File: src/rtl/uart_pkg.sv
// Shared UART definitions: assembler state encoding and the default character width.
package uart_pkg;

    localparam int DBITS_DEFAULT = 8;

    localparam logic [1:0] ST_IDLE    = 2'd0;
    localparam logic [1:0] ST_COLLECT = 2'd1;
    localparam logic [1:0] ST_DONE    = 2'd2;

    typedef enum logic [1:0] {
        IDLE    = ST_IDLE,
        COLLECT = ST_COLLECT,
        DONE    = ST_DONE
    } asm_state_t;

endpackage

File: src/rtl/frame_out_buf.sv
// One-deep valid/ready register stage. A load is taken when the stage is empty
// or draining in the same cycle; otherwise it is refused and flagged as a drop.
module frame_out_buf #(
    parameter int W = 128
) (
    input  logic         clk,
    input  logic         rst_n,
    input  logic         load,
    input  logic [W-1:0] load_data,
    input  logic         ready,
    output logic         valid,
    output logic [W-1:0] data,
    output logic         drop
);

    assign drop = load && valid && !ready;

    // Hold the frame while the consumer stalls; replace it or empty it on a transfer.
    always_ff @(posedge clk or negedge rst_n) begin
        if (!rst_n) begin
            valid <= 1'b0;
            data  <= '0;
        end else if (load && (!valid || ready)) begin
            valid <= 1'b1;
            data  <= load_data;
        end else if (valid && ready) begin
            valid <= 1'b0;
        end
    end

endmodule

File: src/rtl/uart_frame_assembler.sv
// Packs the UART receive byte stream into fixed-layout frames with a runtime
// length, an inter-byte abort timer and a one-deep output buffer.
module uart_frame_assembler
    import uart_pkg::*;
#(
    parameter int DBITS          = DBITS_DEFAULT,
    parameter int FRAME_BYTES    = 16,
    parameter int TIMEOUT_CYCLES = 1000000,
    parameter int CNT_W          = 8
) (
    input  logic                         clk,
    input  logic                         rst_n,
    input  logic [DBITS-1:0]             byte_in,
    input  logic                         byte_valid,
    input  logic [CNT_W-1:0]             frame_len,
    output logic [FRAME_BYTES*DBITS-1:0] frame_out,
    output logic                         frame_valid,
    input  logic                         frame_ready,
    output logic [CNT_W-1:0]             byte_count,
    output logic                         overrun,
    output logic                         timeout_err,
    input  logic                         clr_err
);

    localparam int TW = (TIMEOUT_CYCLES > 2) ? $clog2(TIMEOUT_CYCLES) : 1;
    localparam logic [TW-1:0] TMAX = TW'((TIMEOUT_CYCLES > 0) ? TIMEOUT_CYCLES - 1 : 0);
    localparam logic [CNT_W-1:0] MAX_LEN = CNT_W'(FRAME_BYTES);

    asm_state_t state, state_n;

    logic [CNT_W-1:0]             len_q;
    logic [CNT_W-1:0]             len_in;
    logic [CNT_W-1:0]             bc, bc_n;
    logic [TW-1:0]                tcnt, tcnt_n;
    logic                         wr_en;
    logic [CNT_W-1:0]             wr_slot;
    logic                         latch_len;
    logic                         load;
    logic                         abort;
    logic                         drop;
    logic [DBITS-1:0]             mem [FRAME_BYTES];
    logic [FRAME_BYTES*DBITS-1:0] frame_data;

    assign len_in     = (frame_len == '0 || frame_len > MAX_LEN) ? MAX_LEN : frame_len;
    assign byte_count = bc;

    // State, byte counter, timeout counter and latched length registers.
    always_ff @(posedge clk or negedge rst_n) begin
        if (!rst_n) begin
            state <= IDLE;
            bc    <= '0;
            tcnt  <= '0;
            len_q <= '0;
        end else begin
            state <= state_n;
            bc    <= bc_n;
            tcnt  <= tcnt_n;
            if (latch_len) begin
                len_q <= len_in;
            end
        end
    end

    // Next-state and datapath control; a byte seen in IDLE or DONE always starts a new frame.
    always_comb begin
        state_n   = state;
        bc_n      = bc;
        tcnt_n    = '0;
        wr_en     = 1'b0;
        wr_slot   = bc;
        latch_len = 1'b0;
        load      = 1'b0;
        abort     = 1'b0;
        case (state)
            IDLE: begin
            end
            COLLECT: begin
                if (byte_valid) begin
                    wr_en = 1'b1;
                    bc_n  = bc + 1'b1;
                    if (bc == len_q - 1'b1) begin
                        state_n = DONE;
                    end
                end else if (TIMEOUT_CYCLES != 0) begin
                    if (tcnt == TMAX) begin
                        abort   = 1'b1;
                        bc_n    = '0;
                        state_n = IDLE;
                    end else begin
                        tcnt_n = tcnt + 1'b1;
                    end
                end
            end
            DONE: begin
                load    = 1'b1;
                bc_n    = '0;
                state_n = IDLE;
            end
            default: begin
                state_n = IDLE;
                bc_n    = '0;
            end
        endcase
        if (byte_valid && (state == IDLE || state == DONE)) begin
            latch_len = 1'b1;
            wr_en     = 1'b1;
            wr_slot   = '0;
            bc_n      = CNT_W'(1);
            state_n   = (len_in == CNT_W'(1)) ? DONE : COLLECT;
        end
    end

    // Collect buffer: each slot is written only when its write enable matches.
    always_ff @(posedge clk or negedge rst_n) begin
        if (!rst_n) begin
            for (int k = 0; k < FRAME_BYTES; k++) begin
                mem[k] <= '0;
            end
        end else begin
            for (int k = 0; k < FRAME_BYTES; k++) begin
                if (wr_en && wr_slot == CNT_W'(k)) begin
                    mem[k] <= byte_in;
                end
            end
        end
    end

    // Pack the collect buffer, forcing slots at or beyond the frame length to zero.
    always_comb begin
        frame_data = '0;
        for (int k = 0; k < FRAME_BYTES; k++) begin
            frame_data[k*DBITS +: DBITS] = (CNT_W'(k) < len_q) ? mem[k] : '0;
        end
    end

    // Sticky error flags; a new event in the same cycle beats the clear.
    always_ff @(posedge clk or negedge rst_n) begin
        if (!rst_n) begin
            overrun     <= 1'b0;
            timeout_err <= 1'b0;
        end else begin
            if (drop) begin
                overrun <= 1'b1;
            end else if (clr_err) begin
                overrun <= 1'b0;
            end
            if (abort) begin
                timeout_err <= 1'b1;
            end else if (clr_err) begin
                timeout_err <= 1'b0;
            end
        end
    end

    frame_out_buf #(
        .W(FRAME_BYTES*DBITS)
    ) u_out_buf (
        .clk       (clk),
        .rst_n     (rst_n),
        .load      (load),
        .load_data (frame_data),
        .ready     (frame_ready),
        .valid     (frame_valid),
        .data      (frame_out),
        .drop      (drop)
    );

endmodule

File: config.mk
export PLATFORM = ihp-sg13g2
export DESIGN_NAME = uart_frame_assembler
export DESIGN_NICKNAME = d
export VERILOG_FILES = /design/src/rtl/uart_pkg.sv /design/src/rtl/frame_out_buf.sv /design/src/rtl/uart_frame_assembler.sv
export SDC_FILE = /design/constraint.sdc
export NUM_CORES = 1
export LEC_CHECK = 0
export BUFFER_PORTS_ARGS = -buffer_cell sg13g2_buf_2
export CELL_PAD_IN_SITES_DETAIL_PLACEMENT = 1
export CELL_PAD_IN_SITES_GLOBAL_PLACEMENT = 1
export CORE_MARGIN = 25
export CORE_UTILIZATION = 45
export CTS_CLUSTER_DIAMETER = 30
export CTS_CLUSTER_SIZE = 6
export DETAILED_ROUTE_END_ITERATION = 6
export PLACE_DENSITY = 0.89
export SYNTH_ARGS = -nofsm -noshare
export SYNTH_HDL_FRONTEND = slang
export SYNTH_SLANG_ARGS = --single-unit
File: constraint.sdc
create_clock -name clk -period 2.9 [get_ports clk]
set_input_delay 0.435 -clock clk [delete_from_list [all_inputs] [get_ports clk]]
set_output_delay 0.435 -clock clk [all_outputs]
set_load 0.01 [all_outputs]
==> impl_metrics.tcl <==
set metrics [dict create \
    setup_ws_ps 1050 \
    fin_area_um2 28400 \
    grt_max_degree 17 \
    die_w_um 270 \
    cts_sinks 294 \
    routed-via-count 9084 \
    syn_nets 1030 \
    violations "max-fanout violations" \
    dp_slack_ps 931 \
    fmax_mhz 541 \
    post_cts_resized 0 \
    ys_types 35 \
    grt_pass1_vias 9503 \
    rsz0062_at_grt "false" \
    drc 0 \
    syn_area_um2 21800 \
    hp-class "input port to flop" \
    htreeDepth 4 \
    hpwlAfterDp_mm 36.7 \
    status "finished with violations" \
    final_cells 1352 \
    crit_path_frequent_cell "buf_1" \
    routedWlPerCell_um 41.2 \
    drv_fanout 1 \
    routed_wirelength_mm 55.7 \
    ctsHoldBuffers 0 \
    setup_violations 0 \
    dr.pass1.iters 5 \
    taps 0 \
    slew_headroom 0.697 \
    synth_cells 1009 \
    hold_viol 0 \
    ant_nets 0 \
    core_um2 47300 \
    cts_tree "done" \
    final_util 0.601 \
    timing.critical_path.arrival_ps 2120 \
    tightest_slew_ps 759 \
    end_kind "flop" \
    ios 160 \
    slew_viol_final 0 \
    placed_area_um2 23400 \
    period_minus_slack_ps 1850 \
    place.gp.congestion 0.542 \
    n_antenna_cell 0 \
    viasPerCell 6.72 \
    fillers 2687 \
    cp_slowest_cell "nand3_1" \
    clkTransAtPathRegs_ps 20 \
    crit_chain "inv_1 -> nand3_1 -> buf_1 -> buf_1 -> buf_1 -> buf_1 -> a22oi_1 -> inv_1" \
    setup_total_negative_slack_ps 0 \
    cts_root_buf "buf_8" \
    post-cts-setup-buffers 0 \
    die_h_um 270 \
    yosys_register_bits 294 \
    dieArea_um2 72900 \
    crit_type "flop to flop" \
    drive_gt1_frac 0.223 \
    grt_overflow_total 0 \
    timing.max_cap.violations 0 \
    start_util 0.461 \
    path_max_fanout 8 \
    synth_warnings 1 \
    finClkSkew_ps 15.1 \
    slowest_delay_ps 370 \
    nets 1318 \
    clkLatencyLatePin_ps 410 \
    grt_pass1_wl_mm 81.4 \
    io_buffers 159 \
    p_leak_nw 1300 \
    seq_area_frac_synth 0.661 \
    antenna_found_initial 0 \
    avgSynthCellArea_um2 21.6 \
    path_buf_inv 6 \
    drt_iter0_markers 592 \
    grtUsageTotal 0.0993 \
    crit_required_ps 3170 \
    syn2layout_area_growth_pct 30.3 \
    cts_max_path_buffers 3 \
    fp-row-count 57 \
    p_per_area_nw_per_um2 536 \
    path_delay_family "buffers and inverters" \
    peakVddDrop_mv 6.04 \
    dpl.cell_count 1204 \
    cts_buffers 91 \
    start_kind "flop" \
    finalCritPeriodShare 0.637 \
]
[cell usage in the layout (no fill, tap or decap)]
cell type	n
dfrbpq_1	294
buf_2	161
inv_1	142
mux2_1	128
a22oi_1	118
buf_1	108
buf_16	96
nand2_1	63
nor2_1	50
o21ai_1	34
inv_2	17
buf_8	14
nand3_1	13
a21oi_1	13
xor2_1	12
xnor2_1	12
nor3_1	11
nand2b_1	10
nor4_1	8
and2_1	8
nand4_1	8
inv_4	6
or2_1	5
nor2b_1	3
a221oi_1	3
nor3_2	3
and4_1	2
or4_1	1
and4_2	1
nor4_2	1
a21oi_2	1
or3_1	1
and3_1	1
nand2_2	1
nand3b_1	1
a21o_1	1
nor2_2	1
[layer usage]
layer / vias up / part of all wire / wire (um) / global-route usage
Metal3: 206 / 0.42 / 23600 / 0.149
Metal5: - / 0 / 0 / 0
Metal1: 4317 / - / - / -
Metal4: 0 / 0.030 / 1690 / 0.00437
Metal2: 4561 / 0.55 / 30300 / 0.255
[worst reg2reg max path, stage by stage, from the launching register on]
cell	delay [ps]
dfrbpq_1	200
inv_1	130
nand3_1	370
buf_1	230
buf_1	190
buf_1	190
buf_1	160
a22oi_1	160
inv_1	90
[report_power, final]
part           switching (mW)  total, mW  internal (mW)
combinational           0.817       1.37          0.552
sequential              0.322       6.73           6.40
clock                    1.92       7.13           5.20
[worst paths after layout]
check,startpoint,to,slack (ps),cells after the start
worst max-delay path,state[0]$_DFFE_PN0P_,u_out_buf.data[23]$_DFFE_PN0P_,1050,8
worst min-delay path,frame_len[2],len_q[2]$_DFFE_PN0P_,240,3
worst max register to register,state[0]$_DFFE_PN0P_,u_out_buf.data[23]$_DFFE_PN0P_,1050,8
worst min register to register,u_out_buf.data[127]$_DFFE_PN0P_,u_out_buf.data[127]$_DFFE_PN0P_,290,2
max in group asynchronous,rst_n,u_out_buf.data[102]$_DFFE_PN0P_,1640,5
min in group asynchronous,rst_n,byte_count[6]$_DFFE_PN0P_,310,1
[kinds of logic (layout without fill, tap and decap cells)]
| logic type | count (synthesis) | after routing | share of synthesized area |
|---|---|---|---|
| AO/OA/AOI/OAI | 170 | 170 | 0.0816 |
| XOR/XNOR | 24 | 24 | 0.0160 |
| buffers and inverters | 201 | 544 | 0.0591 |
| flip-flops | 294 | 294 | 0.661 |
| multiplexers | 128 | 128 | 0.107 |
| AND/OR/NAND/NOR | 192 | 192 | 0.0752 |
[final cells by class]
cell class / count / area, um2 / area share
clock inverter: 38 / 270 / 0.00952
clock buffer: 110 / 4680 / 0.165
sequential: 294 / 14400 / 0.507
timing repair buffer: 269 / 2240 / 0.0791
inverter: 127 / 691 / 0.0244
multi-input combinational: 514 / 6090 / 0.215
[sequential cells by signal (all words and copies together) (netlist names)]
| register | flops |
|---|---|
| overrun | 1 |
| byte_count | 8 |
| tcnt | 20 |
| u_out_buf.valid | 1 |
| u_out_buf.data | 128 |
| mem | 128 |
| timeout_err | 1 |
| len_q | 5 |
| state | 2 |
[cells in the mapped netlist, drive strengths merged]
cell type / count / area (um2)
a21o: 1 / 12.7
a21oi: 14 / 132
a221oi: 3 / 43.5
a22oi: 118 / 1280
and2: 8 / 72.6
and3: 1 / 12.7
and4: 3 / 45.4
buf: 74 / 595
dfrbpq: 294 / 14400
inv: 127 / 691
mux2: 128 / 2320
nand2: 64 / 468
nand2b: 10 / 90.7
nand3: 13 / 118
nand3b: 1 / 12.7
nand4: 8 / 87.1
nor2: 51 / 374
nor2b: 3 / 27.2
nor3: 14 / 149
nor4: 9 / 109
o21ai: 34 / 308
or2: 5 / 45.4
or3: 1 / 12.7
or4: 1 / 14.5
xnor2: 12 / 174
xor2: 12 / 174
[stage by stage]
stage	total power, mW	hold WS (ps)
after floorplan	7.38	272
after global placement	7.94	272
after detailed placement	8.02	280
after CTS	15.2	213
after global routing	15.6	206
final	15.2	242
Power figures use the tool's default switching activity.
